File: src/rtl/arc_draw_if.sv
// Sequencer-side bundle of the arc draw engine: draw request, completion,
// and the VGA adapter plot port.
interface arc_draw_if #(
  parameter int X_W      = 8,
  parameter int Y_W      = 7,
  parameter int R_W      = 8,
  parameter int COLOUR_W = 3
);
  // start/done is a four-phase handshake. The requester raises start with stable
  // operands. The engine latches them at the first edge that samples start high.
  // It raises done on completion and holds it until it samples start low.
  logic                start;
  logic [X_W-1:0]      centre_x;
  logic [Y_W-1:0]      centre_y;
  logic [R_W-1:0]      radius;
  logic [7:0]          octant_mask;
  logic [COLOUR_W-1:0] colour;
  logic                done;
  logic [X_W-1:0]      vga_x;
  logic [Y_W-1:0]      vga_y;
  logic [COLOUR_W-1:0] vga_colour;
  logic                vga_plot;
  logic [1:0]          dbg_state;

  modport master (
    output start, centre_x, centre_y, radius, octant_mask, colour,
    input  done, vga_x, vga_y, vga_colour, vga_plot, dbg_state
  );

  modport slave (
    input  start, centre_x, centre_y, radius, octant_mask, colour,
    output done, vga_x, vga_y, vga_colour, vga_plot, dbg_state
  );
endinterface

File: src/rtl/arc_draw_engine.sv
// Midpoint circle rasteriser. It walks eight octant arcs, spending one cycle per
// octant per step. Each pixel is clipped to the screen and plotted to the VGA adapter.
module arc_draw_engine #(
  parameter int SCREEN_W = 160,
  parameter int SCREEN_H = 120,
  parameter int X_W      = 8,
  parameter int Y_W      = 7,
  parameter int R_W      = 8,
  parameter int COLOUR_W = 3
) (
  input  logic       clk,
  input  logic       rst,
  arc_draw_if.slave  bus
);
  localparam int PW = ((X_W > R_W) ? X_W : R_W) + 2;
  localparam int OW = R_W + 2;
  localparam int CW = R_W + 3;

  typedef enum logic [1:0] {S_IDLE = 2'd0, S_DRAW = 2'd1, S_DONE = 2'd2} state_t;

  state_t                state_q, state_d;
  logic [X_W-1:0]        cx_q, cx_d;
  logic [Y_W-1:0]        cy_q, cy_d;
  logic [7:0]            mask_q, mask_d;
  logic [COLOUR_W-1:0]   col_q, col_d;
  logic signed [OW-1:0]  ox_q, ox_d, oy_q, oy_d;
  logic signed [OW-1:0]  oy_inc, ox_dec;
  logic signed [CW-1:0]  crit_q, crit_d;
  logic [2:0]            oct_q, oct_d;
  logic signed [PW-1:0]  cx_s, cy_s, ox_s, oy_s, px, py;
  logic                  on_screen, drawing;

  // ox can go to -1 on the final step of a zero radius, so the offsets are signed.
  always_comb begin
    cx_s = $signed(PW'(cx_q));
    cy_s = $signed(PW'(cy_q));
    ox_s = PW'(ox_q);
    oy_s = PW'(oy_q);
    px   = cx_s;
    py   = cy_s;
    case (oct_q)
      3'd0: begin px = cx_s + ox_s; py = cy_s + oy_s; end
      3'd1: begin px = cx_s + oy_s; py = cy_s + ox_s; end
      3'd2: begin px = cx_s - oy_s; py = cy_s + ox_s; end
      3'd3: begin px = cx_s - ox_s; py = cy_s + oy_s; end
      3'd4: begin px = cx_s - ox_s; py = cy_s - oy_s; end
      3'd5: begin px = cx_s - oy_s; py = cy_s - ox_s; end
      3'd6: begin px = cx_s + oy_s; py = cy_s - ox_s; end
      default: begin px = cx_s + ox_s; py = cy_s - oy_s; end
    endcase
    on_screen = !px[PW-1] && (px < $signed(PW'(SCREEN_W))) &&
                !py[PW-1] && (py < $signed(PW'(SCREEN_H)));
  end

  always_comb begin
    state_d = state_q;
    cx_d    = cx_q;
    cy_d    = cy_q;
    mask_d  = mask_q;
    col_d   = col_q;
    ox_d    = ox_q;
    oy_d    = oy_q;
    crit_d  = crit_q;
    oct_d   = oct_q;
    oy_inc  = oy_q + OW'(1);
    ox_dec  = ox_q - OW'(1);
    case (state_q)
      S_IDLE: begin
        if (bus.start) begin
          cx_d    = bus.centre_x;
          cy_d    = bus.centre_y;
          mask_d  = bus.octant_mask;
          col_d   = bus.colour;
          ox_d    = OW'(bus.radius);
          oy_d    = '0;
          crit_d  = CW'(1) - CW'(bus.radius);
          oct_d   = 3'd0;
          state_d = S_DRAW;
        end
      end
      S_DRAW: begin
        oct_d = oct_q + 3'd1;
        // The midpoint step happens once per pass, after the eighth octant.
        if (oct_q == 3'd7) begin
          oy_d = oy_inc;
          if (crit_q[CW-1] || (crit_q == '0)) begin
            crit_d = crit_q + (CW'(oy_inc) <<< 1) + CW'(1);
            if (oy_inc > ox_q) state_d = S_DONE;
          end else begin
            ox_d   = ox_dec;
            crit_d = crit_q + ((CW'(oy_inc) - CW'(ox_dec)) <<< 1) + CW'(1);
            if (oy_inc > ox_dec) state_d = S_DONE;
          end
        end
      end
      S_DONE: begin
        if (!bus.start) state_d = S_IDLE;
      end
      default: state_d = S_IDLE;
    endcase
  end

  always_ff @(posedge clk or posedge rst) begin
    if (rst) begin
      state_q <= S_IDLE;
      cx_q    <= '0;
      cy_q    <= '0;
      mask_q  <= '0;
      col_q   <= '0;
      ox_q    <= '0;
      oy_q    <= '0;
      crit_q  <= '0;
      oct_q   <= '0;
    end else begin
      state_q <= state_d;
      cx_q    <= cx_d;
      cy_q    <= cy_d;
      mask_q  <= mask_d;
      col_q   <= col_d;
      ox_q    <= ox_d;
      oy_q    <= oy_d;
      crit_q  <= crit_d;
      oct_q   <= oct_d;
    end
  end

  // Outputs derive from state, so an asynchronous reset silences them at once.
  assign drawing        = (state_q == S_DRAW);
  assign bus.done       = (state_q == S_DONE);
  assign bus.vga_plot   = drawing && mask_q[oct_q] && on_screen;
  assign bus.vga_x      = drawing ? px[X_W-1:0] : '0;
  assign bus.vga_y      = drawing ? py[Y_W-1:0] : '0;
  assign bus.vga_colour = drawing ? col_q : '0;
  assign bus.dbg_state  = state_q;
endmodule

File: src/flat_wrapper.sv
// flat-port wrapper written by rule: the top's interface ports become plain ports
module arc_draw_engine_flat 
#(
  parameter int SCREEN_W = 160,
  parameter int SCREEN_H = 120,
  parameter int X_W      = 8,
  parameter int Y_W      = 7,
  parameter int R_W      = 8,
  parameter int COLOUR_W = 3
)
  (clk, rst, bus_start, bus_centre_x, bus_centre_y, bus_radius, bus_octant_mask, bus_colour, bus_done, bus_vga_x, bus_vga_y, bus_vga_colour, bus_vga_plot, bus_dbg_state);
  arc_draw_if #(.X_W(X_W), .Y_W(Y_W), .R_W(R_W), .COLOUR_W(COLOUR_W)) bus_i ();
  input  logic clk;
  input  logic rst;
  input wire logic [$bits(bus_i.start)-1:0] bus_start;
  input wire logic [$bits(bus_i.centre_x)-1:0] bus_centre_x;
  input wire logic [$bits(bus_i.centre_y)-1:0] bus_centre_y;
  input wire logic [$bits(bus_i.radius)-1:0] bus_radius;
  input wire logic [$bits(bus_i.octant_mask)-1:0] bus_octant_mask;
  input wire logic [$bits(bus_i.colour)-1:0] bus_colour;
  output wire logic [$bits(bus_i.done)-1:0] bus_done;
  output wire logic [$bits(bus_i.vga_x)-1:0] bus_vga_x;
  output wire logic [$bits(bus_i.vga_y)-1:0] bus_vga_y;
  output wire logic [$bits(bus_i.vga_colour)-1:0] bus_vga_colour;
  output wire logic [$bits(bus_i.vga_plot)-1:0] bus_vga_plot;
  output wire logic [$bits(bus_i.dbg_state)-1:0] bus_dbg_state;
  assign bus_i.start = bus_start;
  assign bus_i.centre_x = bus_centre_x;
  assign bus_i.centre_y = bus_centre_y;
  assign bus_i.radius = bus_radius;
  assign bus_i.octant_mask = bus_octant_mask;
  assign bus_i.colour = bus_colour;
  assign bus_done = bus_i.done;
  assign bus_vga_x = bus_i.vga_x;
  assign bus_vga_y = bus_i.vga_y;
  assign bus_vga_colour = bus_i.vga_colour;
  assign bus_vga_plot = bus_i.vga_plot;
  assign bus_dbg_state = bus_i.dbg_state;
  arc_draw_engine #(.SCREEN_W(SCREEN_W), .SCREEN_H(SCREEN_H), .X_W(X_W), .Y_W(Y_W), .R_W(R_W), .COLOUR_W(COLOUR_W)) u_core (.clk(clk), .rst(rst), .bus(bus_i));
endmodule
File: config.mk
export PLATFORM = ihp-sg13g2
export DESIGN_NAME = arc_draw_engine_flat
export DESIGN_NICKNAME = d
export VERILOG_FILES = /design/src/rtl/arc_draw_if.sv /design/src/rtl/arc_draw_engine.sv /design/src/flat_wrapper.sv
export SDC_FILE = /design/constraint.sdc
export NUM_CORES = 1
export LEC_CHECK = 0
export ABC_CLOCK_PERIOD_IN_PS = 7400
export BUFFER_PORTS_ARGS = -buffer_cell sg13g2_buf_2
export CAP_MARGIN = 20
export CORE_MARGIN = 22
export CORE_UTILIZATION = 35
export DETAILED_ROUTE_END_ITERATION = 12
export PLACE_DENSITY_LB_ADDON = 0.1
export SLEW_MARGIN = 5
export SYNTH_ARGS = -nofsm -noshare
export SYNTH_HDL_FRONTEND = slang
export SYNTH_SLANG_ARGS = --single-unit
export TNS_END_PERCENT = 50
File: constraint.sdc
create_clock -name clk -period 7.4 [get_ports clk]
set_input_delay 1.11 -clock clk [delete_from_list [all_inputs] [get_ports clk]]
set_output_delay 1.11 -clock clk [all_outputs]
set_load 0.005 [all_outputs]
==> impl_metrics.yaml, run 1 <==
routing:
  drtIter0Drc: 306
  drc: 0
  routed_wl_mm: 29.7
  vias: 6961
  wire_per_inst_microns: 27.5
  dr.pass1.iters: 4
  vias_per_cell: 6.45
  antenna_left: 0
clock_tree:
  cts-hold-fix-buffers: 0
  cts_buffers: 17
  clockBufferDepth: 2
  cts_setup_buffers: 0
  htreeDepth: 4
  cts_resized: 0
  clk_pin_slew_ps: 30
  clkLatencyLatePin_ps: 300
  cts_tree: "done"
  clock_sinks: 62
  cts_root_buf: "buf_8"
floorplan:
  row_count: 49
  dieHeight_microns: 233
  die_area_sq_um: 54500
  design.core.area_sq_um: 35000
  start_util: 0.359
  tap_cells: 0
  die_width_microns: 233
  io_pins: 59
global_route:
  grt_max_degree: 17
  grt_pass1_wl_mm: 46.6
  grt_pass1_vias: 7246
  grt_antenna_before_repair: 0
  grt_usage: 0.0730
  overflow: 0
layout:
  layout.nets: 1117
  n_antenna_cell: 0
  regArea_sq_um: 3040
  num-fill-cells: 2332
  finalInstanceArea_sq_um: 13700
  drive_gt1_frac: 0.0824
  multi_input_area_sq_um: 8450
  finish.utilization: 0.390
  area_delta_synth_final_pct: 8.71
critical_path:
  cp-end-kind: "primary output"
  crit_type: "flip-flop to primary output"
  arrival_ps: 3180
  required_ps: 6290
  crit_fanout: 7
  start_kind: "flip-flop"
logic_synthesis:
  synth_cell_types: 35
  ys_ff_latch: 62
  netlist_area_sq_um: 12600
  syn-num-nets: 1048
  syn_avg_cell_area_sq_um: 12.4
  yosysSeqAreaShare: 0.242
  synth_warnings: 1
  syn-instance-count: 1011
place:
  portBuffers: 58
  placed_area_sq_um: 12900
  place.gp.congestion: 0.516
  dp_hpwl_mm: 23.9
run_status:
  status: "finished with violations"
  violations: "max-fanout violations"
sta:
  rsz0062_at_grt: "false"
  finalHoldWorstSlack_ps: 315
  final-hold-violation-count: 0
  tightestPinTransition_ps: 512
  finalSetupViolCount: 0
  fmax_mhz: 233
  fin_skew_ps: 5.80
  post-route-period-util: 0.580
  slew_viol_final: 0
  slew_headroom: 0.796
  fin_tns_setup_ps: 0
  drv_fanout: 1
  fin_crit_ps: 4290
hold_path:
  hold_class: "flip-flop to flip-flop"
run:
  maxCapViolCount: 0
metrics by stage:
step,setup slack (ps),instances
after floorplan,4160,1011
after global routing,2720,1080
after global placement,3430,1061
final,3110,1080
after detailed placement,3410,1061
after CTS,3060,1080
placed cells by master, fill, tap and decap left out, drive strengths merged, types with 40 or more instances in the layout:
cell type and n:
dfrbpq 62, a21oi 75, inv 49, nor2 101, nand2 95, nand3 40
o21ai 112, xnor2 69, buf 162, mux2 42
critical path: stages, from the launching register on:
cell and delay (ps):
dfrbpq_1 250, buf_1 180, xor2_1 240, buf_1 200, mux2_1 200, nand2_1 80, a21oi_1 120, o21ai_1 190
nand3_1 170, a221oi_1 260, nor3_1 90, o21ai_1 180, nor2_1 70, o21ai_1 120, mux2_1 190, nor4_1 210
buf_2 140
cell type report:
| cell class | instances | area share |
|---|---|---|
| Clock buffer | 17 | 0.0549 |
| Multi-Input combinational cell | 807 | 0.618 |
| Clock inverter | 2 | 0.000797 |
| Sequential cell | 62 | 0.222 |
| Timing Repair Buffer | 145 | 0.0848 |
| Inverter | 47 | 0.0187 |
synthesized netlist by cell type, drive strengths merged:
library cell    n  area [sq um]
buf            95           824
nor3           25           249
nand2b         22           200
mux4            3           114
xor2           22           319
o21ai         112          1020
a21o           20           254
or4             3          43.5
nor2b          27           245
xnor2          69          1000
nor4           12           174
nand3b          7          88.9
nand3          40           363
mux2           42           762
dfrbpq         62          3040
and2           29           263
nor2          101           748
and4            1          14.5
nand4           7          76.2
a221oi         26           377
inv            47           256
or2            14           127
a22oi          38           412
a21oi          75           686
and3            9           114
nand2          95           697
or3             8           102
path summary, 6_finish.rpt:
check,from,endpoint,slack [ps],depth (start not counted)
worst max-delay path,u_core.oct_q[0],bus_vga_plot,3110,16
worst min-delay path,u_core.mask_q[2],u_core.mask_q[2],320,1
worst max register to register,u_core.oy_q[1],u_core.crit_q[10],4060,16
worst min register to register,u_core.mask_q[2],u_core.mask_q[2],320,1
max in group asynchronous,rst,u_core.ox_q[2],5280,6
min in group asynchronous,rst,u_core.mask_q[0],1120,2
sequential cells by signal, summed over array words and instances (netlist names):
name                  cells
u_core.ox_q              10
u_core.crit_q            11
u_core.bus.dbg_state      2
u_core.oy_q              10
u_core.cy_q               7
u_core.mask_q             8
u_core.cx_q               8
u_core.col_q              3
u_core.oct_q              3
layer usage:
layer | up-vias | routed length (microns) | global-route usage
Metal1 | 3659 | - | -
Metal2 | 3219 | 14900 | 0.167
Metal3 | 83 | 14300 | 0.129
Metal4 | 0 | 554 | 0
Metal5 | - | 0 | 0
cell families after synthesis:
kind of cell    synth area share
mux                       0.0698
xor+xnor                   0.105
simple gates               0.279
buf+inv                   0.0859
compound gates             0.219
flops                      0.242
Power of run 1 is not shown: default switching activity piles up to over one toggle a cycle in this logic, so the estimate is an artifact.
==> run 2, diff against run 1 <==
--- a/config.mk
+++ b/config.mk
@@ -5,7 +5,7 @@
 export SDC_FILE = /design/constraint.sdc
 export NUM_CORES = 1
 export LEC_CHECK = 0
-export ABC_CLOCK_PERIOD_IN_PS = 7400
+export ABC_CLOCK_PERIOD_IN_PS = 4000
 export BUFFER_PORTS_ARGS = -buffer_cell sg13g2_buf_2
 export CAP_MARGIN = 20
 export CORE_MARGIN = 22
==> constraint.sdc (replaced) <==
create_clock -name clk -period 4 [get_ports clk]
set_input_delay 0.6 -clock clk [delete_from_list [all_inputs] [get_ports clk]]
set_output_delay 0.6 -clock clk [all_outputs]
set_load 0.005 [all_outputs]
==> impl_metrics.yaml, run 2 (synthesized netlist as in run 1, its figures left out) <==
run_status:
  status: "finished with violations"
  violations: "max-fanout violations"
global_route:
  grt_pass1_vias: 7323
  overflow: 0
  grt_usage: 0.0739
  grt_max_degree: 17
  grt_pass1_wl_mm: 47.0
  grt_antenna_before_repair: 0
floorplan:
  start_util: 0.359
  design.core.area_sq_um: 35000
  die_area_sq_um: 54500
  row_count: 49
  die_width_microns: 233
  tap_cells: 0
  io_pins: 59
  dieHeight_microns: 233
clock_tree:
  htreeDepth: 4
  clockBufferDepth: 2
  cts_buffers: 17
  clock_sinks: 62
  cts_setup_buffers: 0
  cts_root_buf: "buf_8"
  cts_tree: "done"
  clk_pin_slew_ps: 30
  clkLatencyLatePin_ps: 300
sta:
  finalHoldWorstSlack_ps: 315
  fin_skew_ps: 5.49
  rsz0062_at_grt: "false"
  fmax_mhz: 277
  slew_viol_final: 0
  fin_crit_ps: 3610
  post-route-period-util: 0.903
  final-hold-violation-count: 0
  slew_headroom: 0.786
  tightestPinTransition_ps: 537
  drv_fanout: 1
  fin_tns_setup_ps: 0
  finalSetupViolCount: 0
routing:
  vias: 7015
  dr.pass1.iters: 4
  drc: 0
  vias_per_cell: 6.48
  wire_per_inst_microns: 27.7
  antenna_left: 0
  routed_wl_mm: 29.9
  drtIter0Drc: 301
layout:
  drive_gt1_frac: 0.0841
  layout.nets: 1119
  largest_reg_flops: 11
  n_antenna_cell: 0
  multi_input_area_sq_um: 8450
  area_delta_synth_final_pct: 8.87
  final_common_cell: "o21ai_1"
  largest_registers: "u_core.crit_q (11), u_core.ox_q (10), u_core.oy_q (10)"
  largest_register: "u_core.crit_q"
  final_cell_mix: "112 x o21ai_1, 97 x nor2_1, 93 x nand2_1, 88 x buf_1, 74 x a21oi_1"
  fin_cells: 1082
  regArea_sq_um: 3040
  num-fill-cells: 2331
critical_path:
  path_buf_inv: 2
  crit_type: "flip-flop to primary output"
  cpPeakStageDelay_ps: 270
  cpMostUsedCell: "o21ai_1"
  r2r_start: "u_core.oy_q[1]"
  worstReg2RegEnd: "u_core.crit_q[10]"
  ff2ff_setup_slack_ps: 660
  start_kind: "flip-flop"
  path_delay_family: "compound AO/OA/AOI/OAI gates"
  crit_fanout: 7
  cp-end-kind: "primary output"
  critPathSlowestCell: "a221oi_1"
  required_ps: 3400
  arrival_ps: 3010
  reg2reg_depth: 16
  critical_path.cell_chain: "buf_1, xor2_1, mux2_1, nand2_1, a21oi_1, o21ai_1, nand3_1, a221oi_1, nor3_1, o21ai_1, nor2_1, o21ai_1, mux2_1, nor4_1, buf_2"
run:
  maxCapViolCount: 0
hold_path:
  hold_path_end: "u_core.col_q[1]"
  hold_class: "flip-flop to flip-flop"
  min_from: "u_core.col_q[1]"
  hold-path-cell-count: 1
place:
  dp_hpwl_mm: 24.0
  place.gp.congestion: 0.509
  portBuffers: 58
  dp.cells: 1063
run 2: cell types whose count changed in the layout (fill, tap and decap cells not counted):
cell     change
nor2b_2      +1
buf_2        +1
buf_1        +1
nor2b_1      -1
run 2: stage by stage:
| step | utilization | area [sq um] | worst slack [ps] |
|---|---|---|---|
| 3_5_place_dp | 0.369 | 12900 | 607 |
| 2_1_floorplan | - | 12600 | 1270 |
| 5_1_grt | 0.391 | 13700 | 26.1 |
| 6_report | 0.391 | 13700 | 388 |
| 4_1_cts | 0.390 | 13700 | 286 |
| 3_3_place_gp | 0.369 | 12900 | 644 |
run 2: how the worst max path moves through the flow:
stage / to / cells past startpoint / from
floorplan: bus_vga_plot / 14 / u_core.oct_q[0]
global placement: bus_vga_plot / 15 / u_core.oct_q[0]
detailed placement: bus_vga_plot / 15 / u_core.oct_q[0]
CTS: bus_vga_plot / 15 / u_core.oct_q[0]
global route: bus_vga_plot / 15 / u_core.oct_q[0]
finish: bus_vga_plot / 15 / u_core.oct_q[0]
run 2: timing repair:
| item | CTS | global route |
|---|---|---|
| hold buffers | 0 | 0 |
| endpoints found under the setup margin | 0 | 1 |
| resized for setup | 0 | 1 |
run 2: final cells by class:
| type | instances | area share |
|---|---|---|
| sequential | 62 | 0.222 |
| inverter | 47 | 0.0187 |
| clock buffer | 17 | 0.0548 |
| timing repair buffer | 147 | 0.0858 |
| clock inverter | 2 | 0.000796 |
| multi-input combinational | 807 | 0.618 |
run 2: layer usage:
layer / vias up / GRT usage / wire length, microns
Metal1: 3675 / - / -
Metal2: 3242 / 0.172 / 15200
Metal3: 98 / 0.127 / 14300
Metal4: 0 / 0 / 440
Metal5: - / 0 / 0
Power of run 2 is left out for the same reason.
==> run 3, diff against run 2 <==
--- a/config.mk
+++ b/config.mk
@@ -5,7 +5,7 @@
 export SDC_FILE = /design/constraint.sdc
 export NUM_CORES = 1
 export LEC_CHECK = 0
-export ABC_CLOCK_PERIOD_IN_PS = 4000
+export ABC_CLOCK_PERIOD_IN_PS = 3400
 export BUFFER_PORTS_ARGS = -buffer_cell sg13g2_buf_2
 export CAP_MARGIN = 20
 export CORE_MARGIN = 22
==> constraint.sdc (replaced) <==
create_clock -name clk -period 3.4 [get_ports clk]
set_input_delay 0.51 -clock clk [delete_from_list [all_inputs] [get_ports clk]]
set_output_delay 0.51 -clock clk [all_outputs]
set_load 0.005 [all_outputs]
==> impl_metrics.yaml, run 3 (synthesized netlist as in run 1, its figures left out) <==
run_status:
  status: "finished with violations"
  violations: "max-fanout violations"
sta:
  slew_viol_final: 0
  finalWorstSetupSlack_ps: 262
  fin_skew_ps: 5.60
  final-hold-violation-count: 0
  fin_crit_ps: 3140
  fmax_mhz: 319
  drv_fanout: 1
  slew_headroom: 0.798
  post-route-period-util: 0.923
  finalSetupViolCount: 0
  tightestPinTransition_ps: 507
place:
  place.gp.congestion: 0.509
  dp_hpwl_mm: 24.0
  portBuffers: 58
  dp.cells: 1072
  dp_slack_ps: 232
floorplan:
  die_width_microns: 233
  start_util: 0.359
  row_count: 49
  dieHeight_microns: 233
  io_pins: 59
  die_area_sq_um: 54500
  design.core.area_sq_um: 35000
  tap_cells: 0
layout:
  n_antenna_cell: 0
  fin_cells: 1107
  final_common_cell: "o21ai_1"
  num-fill-cells: 2312
  final_cell_mix: "112 x o21ai_1, 96 x buf_1, 95 x nor2_1, 92 x nand2_1, 75 x buf_2"
  largest_register: "u_core.crit_q"
  drive_gt1_frac: 0.108
  layout.nets: 1144
  largest_reg_flops: 11
  area_delta_synth_final_pct: 11.1
  largest_registers: "u_core.crit_q (11), u_core.ox_q (10), u_core.oy_q (10)"
routing:
  vias_per_cell: 6.35
  routed_wl_mm: 30.1
  wire_per_inst_microns: 27.2
  drc: 0
  antenna_left: 0
  drtIter0Drc: 319
  dr.pass1.iters: 4
  vias: 7031
hold_path:
  hold_class: "flip-flop to flip-flop"
clock_tree:
  cts_tree: "done"
  htreeDepth: 4
  clkLatencyLatePin_ps: 300
  clockBufferDepth: 2
  clk_pin_slew_ps: 30
  clock_sinks: 62
  cts_buffers: 17
  cts_root_buf: "buf_8"
global_route:
  grt_usage: 0.0739
  grt_max_degree: 17
  grt_antenna_before_repair: 0
  grt_pass1_vias: 7401
  overflow: 0
  grt_pass1_wl_mm: 47.0
critical_path:
  cp-end-kind: "primary output"
  required_ps: 2890
  crit_type: "flip-flop to primary output"
  crit_fanout: 7
  start_kind: "flip-flop"
  arrival_ps: 2630
run:
  maxCapViolCount: 0
## run 3: cell count changes in the layout (fill, tap and decap cells not counted), sizes merged
cell	change
buf	+25
## run 3: worst paths after layout
kind                                       from           endpoint  slack [ps]  depth (start not counted)
worst max-delay path            u_core.oct_q[0]       bus_vga_plot         260                         15
worst min-delay path            u_core.col_q[1]    u_core.col_q[1]         310                          1
worst max register to register   u_core.ox_q[2]  u_core.crit_q[10]         330                         15
worst min register to register  u_core.col_q[1]    u_core.col_q[1]         310                          1
max in group asynchronous                   rst    u_core.col_q[0]        2150                          5
min in group asynchronous                   rst    u_core.oct_q[2]         710                          3
## run 3: through the flow
stage                     hold WS [ps]  utilization  cell area, sq um  setup TNS [ps]
after floorplan                    298            -             12600               0
after global placement             308        0.371             13000               0
after detailed placement           311        0.371             13000               0
after CTS                          320        0.394             13800               0
after global routing               327        0.398             14000           -1.32
final                              315        0.398             14000               0
## run 3: cell type report
type / count / area (sq um) / area share
Timing Repair Buffer: 172 / 1400 / 0.100
Multi-Input combinational cell: 807 / 8490 / 0.609
Clock buffer: 17 / 749 / 0.0537
Clock inverter: 2 / 10.9 / 0.000780
Inverter: 47 / 258 / 0.0185
Sequential cell: 62 / 3040 / 0.218
## run 3: critical path: stages (launching register included)
cell and delay [ps]:
dfrbpq_1 230, buf_1 150, inv_1 140, buf_1 180, mux4_1 320, nand2b_1 110, a221oi_1 150, nor2b_2 80
buf_2 110, nand2_1 60, and3_1 150, nor3_1 50, o21ai_1 120, mux2_1 190, nor4_2 160, buf_2 110
## run 3: timing repair
item	in CTS	in global routing
hold buffers	0	0
setup buffers	5	11
setup endpoints to repair	1	1
pin swaps	3	9
gates resized for setup	1	25
## run 3: per-layer routing
metal,vias to the layer above,routed length [microns],global-route usage
Metal3,73,14500,0.130
Metal5,-,0,0
Metal4,0,367,0
Metal2,3232,15200,0.169
Metal1,3726,-,-
Power of run 3 is left out for the same reason.
